==> src/rtl/skew_feeder.sv <==
// skew_feeder: west-edge activation skew buffer for a ROWS x ROWS systolic MAC array.
// Accepts one ROWS x DEPTH tile per valid/ready transfer into a pending buffer, moves it
// into an active per-row shift register, and streams one element per row per cycle with
// row r delayed r cycles so the array sees a diagonal wavefront. Back-to-back tiles
// stream without bubbles because the next tile launches on the same edge the current
// tile's final element leaves.
//
// Ports:
//   clk        clock
//   reset      synchronous active-high reset
//   in_valid   tile offered
//   in_ready   pending buffer free (transfer on in_valid && in_ready)
//   in_data    tile, element (r,k) at bits [(r*DEPTH+k)*DATA_W +: DATA_W]
//   row_data   row r value at bits [r*DATA_W +: DATA_W]
//   row_valid  bit r high when row r carries a real element
//   tile_done  one-cycle pulse with element (ROWS-1, DEPTH-1) of each tile
//   busy       pending tile held or any element in flight
module skew_feeder #(
   parameter int unsigned DATA_W = 8,
   parameter int unsigned ROWS   = 4,
   parameter int unsigned DEPTH  = 4
) (
   input  logic                          clk,
   input  logic                          reset,
   input  logic                          in_valid,
   output logic                          in_ready,
   input  logic [ROWS*DEPTH*DATA_W-1:0]  in_data,
   output logic [ROWS*DATA_W-1:0]        row_data,
   output logic [ROWS-1:0]               row_valid,
   output logic                          tile_done,
   output logic                          busy
);

   localparam int unsigned CNT_W = $clog2(DEPTH + 1);

   // Tile layout matches in_data bit packing: [row][element][bit].
   typedef logic [ROWS-1:0][DEPTH-1:0][DATA_W-1:0] tile_t;

   tile_t             pend_q, pend_d;
   logic              pend_v_q, pend_v_d;
   tile_t             act_q, act_d;
   logic [CNT_W-1:0]  cnt_q, cnt_d;

   logic              accept;
   logic              launch;

   logic [ROWS-1:0][DATA_W-1:0] head_data;
   logic                        head_v;
   logic                        head_last;

   logic [ROWS-1:0]   stage_any;
   logic              last_out;

   // Pending/active buffer next-state: accept, shift, launch.
   always_comb begin
      pend_d   = pend_q;
      pend_v_d = pend_v_q;
      act_d    = act_q;
      cnt_d    = cnt_q;
      accept   = in_valid && !pend_v_q;
      // Launch when active is empty or its final element leaves on this edge.
      launch   = pend_v_q && (cnt_q <= CNT_W'(1));

      if (accept) begin
         pend_d   = tile_t'(in_data);
         pend_v_d = 1'b1;
      end

      if (cnt_q != '0) begin
         for (int r = 0; r < int'(ROWS); r++) begin
            for (int k = 0; k < int'(DEPTH) - 1; k++) begin
               act_d[r][k] = act_q[r][k+1];
            end
            act_d[r][DEPTH-1] = '0;
         end
         cnt_d = cnt_q - CNT_W'(1);
      end

      // Launch overrides the final shift; accept cannot coincide since in_ready is low.
      if (launch) begin
         act_d    = pend_q;
         cnt_d    = CNT_W'(DEPTH);
         pend_v_d = 1'b0;
      end
   end

   // Buffer state registers.
   always_ff @(posedge clk) begin
      if (reset) begin
         pend_q   <= '0;
         pend_v_q <= 1'b0;
         act_q    <= '0;
         cnt_q    <= '0;
      end else begin
         pend_q   <= pend_d;
         pend_v_q <= pend_v_d;
         act_q    <= act_d;
         cnt_q    <= cnt_d;
      end
   end

   // Row heads; masked to zero whenever no element is active.
   always_comb begin
      head_v    = (cnt_q != '0);
      head_last = (cnt_q == CNT_W'(1));
      for (int r = 0; r < int'(ROWS); r++) begin
         head_data[r] = head_v ? act_q[r][0] : '0;
      end
   end

   // Per-row skew: row r head passes through r register stages.
   for (genvar r = 0; r < ROWS; r++) begin : g_row
      if (r == 0) begin : g_head
         assign row_data[0 +: DATA_W] = head_data[0];
         assign row_valid[0]          = head_v;
         assign stage_any[0]          = 1'b0;
      end else begin : g_dly
         logic [r-1:0][DATA_W-1:0] sd_q;
         logic [r-1:0]             sv_q;

         always_ff @(posedge clk) begin
            if (reset) begin
               sd_q <= '0;
               sv_q <= '0;
            end else begin
               sd_q[0] <= head_data[r];
               sv_q[0] <= head_v;
               for (int j = 1; j < r; j++) begin
                  sd_q[j] <= sd_q[j-1];
                  sv_q[j] <= sv_q[j-1];
               end
            end
         end

         assign row_data[r*DATA_W +: DATA_W] = sd_q[r-1];
         assign row_valid[r]                 = sv_q[r-1];
         assign stage_any[r]                 = |sv_q;
      end
   end

   // Last-element flag only matters on the bottom row, so only that chain is kept.
   if (ROWS == 1) begin : g_last_head
      assign last_out = head_last;
   end else begin : g_last_dly
      logic [ROWS-2:0] sl_q;

      always_ff @(posedge clk) begin
         if (reset) begin
            sl_q <= '0;
         end else begin
            sl_q[0] <= head_last;
            for (int j = 1; j < int'(ROWS) - 1; j++) begin
               sl_q[j] <= sl_q[j-1];
            end
         end
      end

      assign last_out = sl_q[ROWS-2];
   end

   assign in_ready  = !pend_v_q;
   assign tile_done = last_out;
   assign busy      = pend_v_q | head_v | (|stage_any);

endmodule

==> config.mk <==
export PLATFORM = ihp-sg13g2
export DESIGN_NAME = skew_feeder
export DESIGN_NICKNAME = d
export VERILOG_FILES = /design/src/rtl/skew_feeder.sv
export SDC_FILE = /design/constraint.sdc
export NUM_CORES = 1
export LEC_CHECK = 0
export BUFFER_PORTS_ARGS = -buffer_cell sg13g2_buf_2
export CORE_ASPECT_RATIO = 0.6
export CORE_UTILIZATION = 45
export CTS_BUF_LIST = sg13g2_buf_8
export DETAILED_ROUTE_END_ITERATION = 12
export PLACE_DENSITY = 0.76
export SYNTH_ARGS = -nofsm -noshare
export SYNTH_HDL_FRONTEND = slang
export SYNTH_SLANG_ARGS = --single-unit
==> constraint.sdc <==
create_clock -name clk -period 1.3 [get_ports clk]
set_input_delay 0.195 -clock clk [delete_from_list [all_inputs] [get_ports clk]]
set_output_delay 0.195 -clock clk [all_outputs]
set_load 0.05 [all_outputs]
==> key figures, run 1 <==
Final layout
  • Multi-input gate area: 0.008582 mm2
  • Fill cell count: 3130
  • Final Util: 56.23%
  • Area Growth Syn to Fin: 23.74%
  • Reg area: around 0.015 mm2
  • N_diodes: 0
  • Cell area after layout: between 0.03 and 0.04 mm2
  • Final #Nets: 2300
  • Layout cell share with drive strength beyond 1: roughly 15%

Logic synthesis
  • Synthesized area: about 0.026 mm2
  • Syn Inst Count: about 1500
  • Most frequent cell after synthesis: dfrbpq_1
  • Top cells by count, synth: dfrbpq_1 (314), nand2_1 (291), a21oi_1 (259)
  • Post-synthesis sequential area ratio: ~59%
  • Dominant synthesized flop cell: dfrbpq_1
  • Post-synthesis average cell area: around 17 um2
  • Yosys warning total: 1
  • Ranking of synthesized cells by area: dfrbpq_1 (59%), a21oi_1 (9.0%), nand2_1 (8.1%)
  • Post-synth top area share: 58.85%
  • Distinct cells, synth: 22
  • Area leader, netlist: dfrbpq_1
  • Register bit count reported by yosys: around 310

GRT
  • Global route overflow: 0
  • Gr usage total: 8.955%
  • Largest net degree at the start of global routing: 9
  • Vias in the first global route: about 13000
  • First-pass GRT wire length: 82.67 mm
  • Initial antenna violation count: 0

Timing
  • Period Utilization, post-route: 96.21%
  • Achievable frequency: around 800 MHz
  • Clk_skew: approximately 0.0052 ns
  • Setup violators final: 0
  • Slew @ Worst Pin: about 0.25 ns
  • Count of pins over their slew limit: 0
  • RSZ-0062 raised after global routing: yes
  • Max-fanout violation count: 0
  • Slew headroom: 90.11%
  • Crit path time final: about 1.3 ns
  • Hold violation count in the final report: 0

Flow run
  • Maximum Capacitance Violations: 0

Clock tree
  • Cts bufs inserted: just under 50
  • Clock Latency Late Sink: 0.29 ns
  • CTS H-tree depth: 3
  • Reg clk slew, reported paths: 0.03 ns
  • Root Driver: buf_8
  • Clk sinks: 314
  • TritonCTS clock tree: done
  • Max clock buf depth: 3

Power
  • Leak pwr: 1739 nW
  • Total Power: approximately 22 mW
  • Peak VDD IR: 22.42 mV
  • PD cells: slightly below 700 mW/mm2

Worst setup path
  • Critical setup path kind: flip-flop to output pin
  • CP top delay family: buffers and inverters
  • Critical Path RT: between 1 and 1.5 ns
  • Critical Path Max Stage Delay: about 0.20 ns
  • CP max stage cell: dfrbpq_2
  • CP dominant cell by count: buf_8
  • CP endpoint kind: output pin
  • CP Max Fanout: 6
  • Startpoint Class: flip-flop
  • Worst EP arrival: between 1 and 1.5 ns
  • Cell Chain, Critical Path: nor4_2 -> buf_8 -> buf_16 -> nand2_2 -> buf_8
  • Crit path buf inv count: 3

Die
  • Core area: ~0.058 mm2
  • Die width: around 350 um
  • Initial Util: a little under half
  • Num rows: 49
  • Ports: 170
  • Die Y: 221.7 um
  • # Taps: 0
  • Die ar.: between 0.07 and 0.08 mm2

Min path
  • Min-Delay Path Class: input pin to flip-flop

Routing
  • Vias: around 12000
  • Final WL: 52.71 mm
  • DRC: 0
  • Pre-antenna DRT Iters: 5
  • DRT iter0 DRCs: 580
  • Routed len/inst: 24.31 um
  • Routed Antenna Nets: 0
  • Vias per cell: about 5.4

Placement
  • Placed Area: between 0.03 and 0.04 mm2
  • Gpl congestion: between 0.5 and 0.6
  • Port Buffers: between 150 and 200
  • HPWL after DPL: between 40 and 50 mm

Status
  • Outcome: completed
[path summary, 6_finish.rpt]
path	startpoint	end	slack (ns)	cells past startpoint
worst max-delay path	cnt_q[2]$_SDFFE_PP0P_	busy	0.05	5
worst min-delay path	in_data[93]	pend_q[93]$_SDFFE_PP0P_	0.07	3
worst max register to register	cnt_q[2]$_SDFFE_PP0P_	act_q[1]$_SDFFE_PP0P_	0.07	7
worst min register to register	g_row[3].g_dly.sd_q[4]$_SDFF_PP0_	g_row[3].g_dly.sd_q[12]$_SDFF_PP0_	0.26	1
[cell type report]
| class | count | area share (%) |
|---|---|---|
| clock buffer | 49 | 3.574 |
| sequential | 314 | 47.58 |
| multi-input combinational | 943 | 26.54 |
| clock inverter | 1 | 0.05610 |
| inverter | 100 | 1.705 |
| tie | 314 | 7.046 |
| timing repair buffer | 447 | 13.50 |
[state kept, by name, indices dropped and copies added, names as in the netlist]
name              flops
g_last_dly.sl_q       3
pend_v_q              1
g_row.g_dly.sv_q      3
g_row.g_dly.sd_q     32
pend_q              128
cnt_q                 3
row_data             16
act_q               128
[metrics by stage]
| stage | cells | hold slack [ns] | setup slack (ns) | TNS [ns] |
|---|---|---|---|---|
| after floorplan | 1833 | 0.2464 | 0.1469 | 0 |
| after global placement | 2104 | 0.2485 | 0.1206 | 0 |
| after detailed placement | 2106 | 0.2502 | 0.01028 | 0 |
| after CTS | 2161 | 0.02777 | 0.002442 | 0 |
| after global routing | 2168 | 0.02014 | -0.06521 | -0.1959 |
| final | 2168 | 0.06634 | 0.04928 | 0 |
[kinds of logic after synthesis]
kind of cell	share of synthesized area (%)
compound gates	17.69
flops	58.85
simple gates	15.01
buf+inv	8.421
other cells	0.02777
[power breakdown]
group,internal (mW),switching [mW]
Combinational,1.00,1.49
Sequential,14.0,0.217
Clock,2.80,2.36
[placed cells by master (no fill, tap or decap), types with 3 or more instances in the layout]
cell type  netlist  routed
tiehi            1     314
dfrbpq_1       314     311
nand2_1        291     290
a21oi_1        259     259
buf_2           68     208
buf_1           72     183
inv_1           99      98
o21ai_1         97      97
and2_1          97      97
a221oi_1        96      96
buf_8            8      83
nand3_1         32      32
nor2b_1         29      29
nor3_1          27      27
buf_4           10      21
nor2_2           0       9
dfrbpq_2         0       3
[layer usage]
| layer | GRT usage (%) | routed length [um] |
|---|---|---|
| Metal2 | 20.76 | 26630 |
| Metal4 | 0 | 779 |
| Metal5 | 0 | 0 |
| Metal3 | 15.58 | 25300 |
[tightest hold or removal path: cells and delay by family]
family / cells / cell delay, ns
buf+inv: 1 / 0.06
simple gates: 1 / 0.03
compound gates: 1 / 0.05
[timing repair]
action / 4_1_cts / 5_1_grt
setup buffers: 5 / 7
hold buffers: 0 / 0
pin swaps: 2 / 11
resized for setup: 14 / 58
endpoints found under the setup margin: 12 / 113
Note: power is estimated with default switching activity, not from simulation.
==> run 2: changes to the inputs <==
--- a/config.mk
+++ b/config.mk
@@ -6,7 +6,7 @@
 export NUM_CORES = 1
 export LEC_CHECK = 0
 export BUFFER_PORTS_ARGS = -buffer_cell sg13g2_buf_2
-export CORE_ASPECT_RATIO = 0.6
+export CORE_ASPECT_RATIO = 1.5
 export CORE_UTILIZATION = 45
 export CTS_BUF_LIST = sg13g2_buf_8
 export DETAILED_ROUTE_END_ITERATION = 12
==> constraint.sdc (replaced) <==
create_clock -name clk -period 1.47 [get_ports clk]
set_input_delay 0.2205 -clock clk [delete_from_list [all_inputs] [get_ports clk]]
set_output_delay 0.2205 -clock clk [all_outputs]
set_load 0.05 [all_outputs]
==> run 2 against run 1 <==
Net effect: setup slack better by 0.073 ns; sequential power fell by 11%; clock power is 11% lower; critical path type is now flip-flop to flip-flop; largest cell class unchanged; highest routed layer is now Metal5.
==> key figures, run 2 (synthesized netlist as in run 1, its figures left out) <==
Status
  • Outcome: completed

Final layout
  • Layout cell share with drive strength beyond 1: approximately an eighth
  • Leading cell type in the layout, fill and taps excluded: tiehi
  • Fill cell count: around 3200
  • Final #Nets: roughly 2300
  • Commonest cells after routing, fill and taps aside: tiehi (314), dfrbpq_1 (312), nand2_1 (291)
  • Biggest regs: act_q (128), pend_q (128), g_row.g_dly.sd_q (32)
  • N_diodes: 0
  • Area Growth Syn to Fin: 21.52%
  • Fin cells: roughly 2200
  • Cell area after layout: ~0.032 mm2
  • Final Util: 55.58%

Die
  • Initial Util: a little under half
  • Die width: approximately 230 um
  • # Taps: 0
  • Num rows: 77
  • Die Y: 330.2 um
  • Core area: ~0.057 mm2
  • Ports: 170
  • Die ar.: between 0.07 and 0.08 mm2

Clock tree
  • Max clock buf depth: 3
  • TritonCTS clock tree: done
  • Clk sinks: about 310
  • Root Driver: buf_8
  • Cts bufs inserted: just under 50
  • CTS Hold Bufs: 0
  • Reg clk slew, reported paths: 0.03 ns
  • Clock Latency Late Sink: 0.29 ns
  • CTS H-tree depth: 3

Timing
  • Setup TNS: 0 ns
  • Achievable frequency: about 740 MHz
  • Hold Slack: between 0.09 and 0.1 ns
  • Setup violators final: 0
  • Crit path time final: ~1.3 ns
  • Slew headroom: between 80 and 90%
  • Period Utilization, post-route: about 92%
  • Max-fanout violation count: 0
  • Count of pins over their slew limit: 0
  • Slew @ Worst Pin: roughly 0.26 ns
  • RSZ-0062 raised after global routing: no
  • Crit path setup slack, layout: 0.1222 ns
  • Clk_skew: 0.01212 ns
  • Hold violation count in the final report: 0

Worst setup path
  • CP top delay family: buffers and inverters
  • RR Endpoint: act_q[14]$_SDFFE_PP0P_
  • Crit path buf inv count: 7
  • CP endpoint kind: flip-flop
  • Cell Chain, Critical Path: buf_2 -> inv_2 -> buf_4 -> buf_8 -> buf_1 -> buf_2 -> buf_1 -> o21ai_1 -> a221oi_1
  • R2R Setup Slk: ~0.12 ns
  • Critical Path Max Stage Delay: between 0.15 and 0.2 ns
  • Worst EP arrival: ~1.5 ns
  • Critical setup path kind: flip-flop to flip-flop
  • Critical Path RT: roughly 1.6 ns
  • CP max stage cell: dfrbpq_1
  • RR Startpoint: pend_v_q$_SDFFE_PP0P_
  • CP Max Fanout: 8
  • Startpoint Class: flip-flop
  • R2R depth: 9

Placement
  • Port Buffers: around 170
  • Dpl ws: -0.01475 ns
  • Placed Area: ~0.03 mm2
  • Placed cell count: 2105
  • Gpl congestion: between 0.5 and 0.6
  • HPWL after DPL: approximately 40 mm

Power
  • Peak VDD IR: roughly 15 mV
  • Comb power frac: between 10% and 20%
  • Internal power: ~16 mW
  • Sw power: roughly 3.5 mW
  • Leak pwr: approximately 1700 nW
  • Switch share: 18.50%
  • Clock share of power: roughly a quarter
  • PD cells: 602.4 mW/mm2
  • Total Power: 19.13 mW
  • Sequential Power Share: 65.7%

Min path
  • Min-Delay Path Class: input pin to flip-flop
  • Hold_sp: in_data[108]
  • Hold Path Sink: pend_q[108]$_SDFFE_PP0P_
  • Worst hold path depth: 3

Routing
  • Pre-antenna DRT Iters: 4
  • Routed len/inst: between 20 and 25 um
  • Final WL: between 50 and 60 mm
  • Routed Antenna Nets: 0
  • DRC: 0
  • Metal2 WL: about 29 mm
  • DRT iter0 DRCs: about 670
  • Metal3 wire len: about 20 mm
  • Vias per cell: about 5.5
  • Metal4 wire length: ~1.5 mm
  • Vias: 11850

GRT
  • Gr usage total: a little under 9%
  • Global route overflow: 0
  • Largest net degree at the start of global routing: 9
  • First-pass GRT wire length: 79.52 mm
  • Initial antenna violation count: 0
  • Vias in the first global route: around 12000

Flow run
  • Maximum Capacitance Violations: 0
run 2: worst max-delay path by stage:
stage                                from                       to  cells past startpoint  slack [ns]
CTS                 cnt_q[1]$_SDFFE_PP0P_                     busy                      5       0.004
detailed placement  cnt_q[2]$_SDFFE_PP0P_  act_q[103]$_SDFFE_PP0P_                      8       -0.01
global placement    cnt_q[1]$_SDFFE_PP0P_    act_q[7]$_SDFFE_PP0P_                      6        0.20
finish              pend_v_q$_SDFFE_PP0P_   act_q[14]$_SDFFE_PP0P_                      9        0.12
floorplan           cnt_q[1]$_SDFFE_PP0P_              row_data[0]                      6        0.29
global route        pend_v_q$_SDFFE_PP0P_   act_q[14]$_SDFFE_PP0P_                      9      0.0003
run 2: timing repair:
item	in CTS	in global routing
pin swaps	2	1
hold endpoints to repair	0	0
setup buffers	1	3
gates resized for setup	4	8
setup endpoints to repair	12	22
run 2: worst register-to-register path, delay by kind of cell, from the launching register on:
family,cells,stage delay (ns)
buffers and inverters,7,0.84
AOI/OAI and AO/OA,2,0.18
DFF,1,0.18
run 2: cell type report:
type | instances | area, um2 | area share [%]
Inverter | 100 | 546.1 | 1.720
Clock buffer | 49 | 1156 | 3.639
Multi-Input combinational cell | 943 | 8549 | 26.92
Timing Repair Buffer | 437 | 3827 | 12.05
Tie cell | 314 | 2279 | 7.175
Clock inverter | 1 | 18.14 | 0.05713
Sequential cell | 314 | 15390 | 48.44
run 2: power groups by stage:
stage                     logic [mW]  clock network, mW  registers (mW)
after floorplan                 1.39                  0            12.6
after global placement          1.91                  0            12.7
after detailed placement        1.98                  0            12.7
after CTS                       2.00               4.62            12.6
after global routing            2.27               4.93            12.6
final                           2.01               4.56            12.6
run 2: per-layer routing:
layer	GRT usage (%)	part of all wire (%)
Metal3	12.13	40
Metal4	0.2589	3.0
Metal2	23.63	57
Metal5	0	0.012
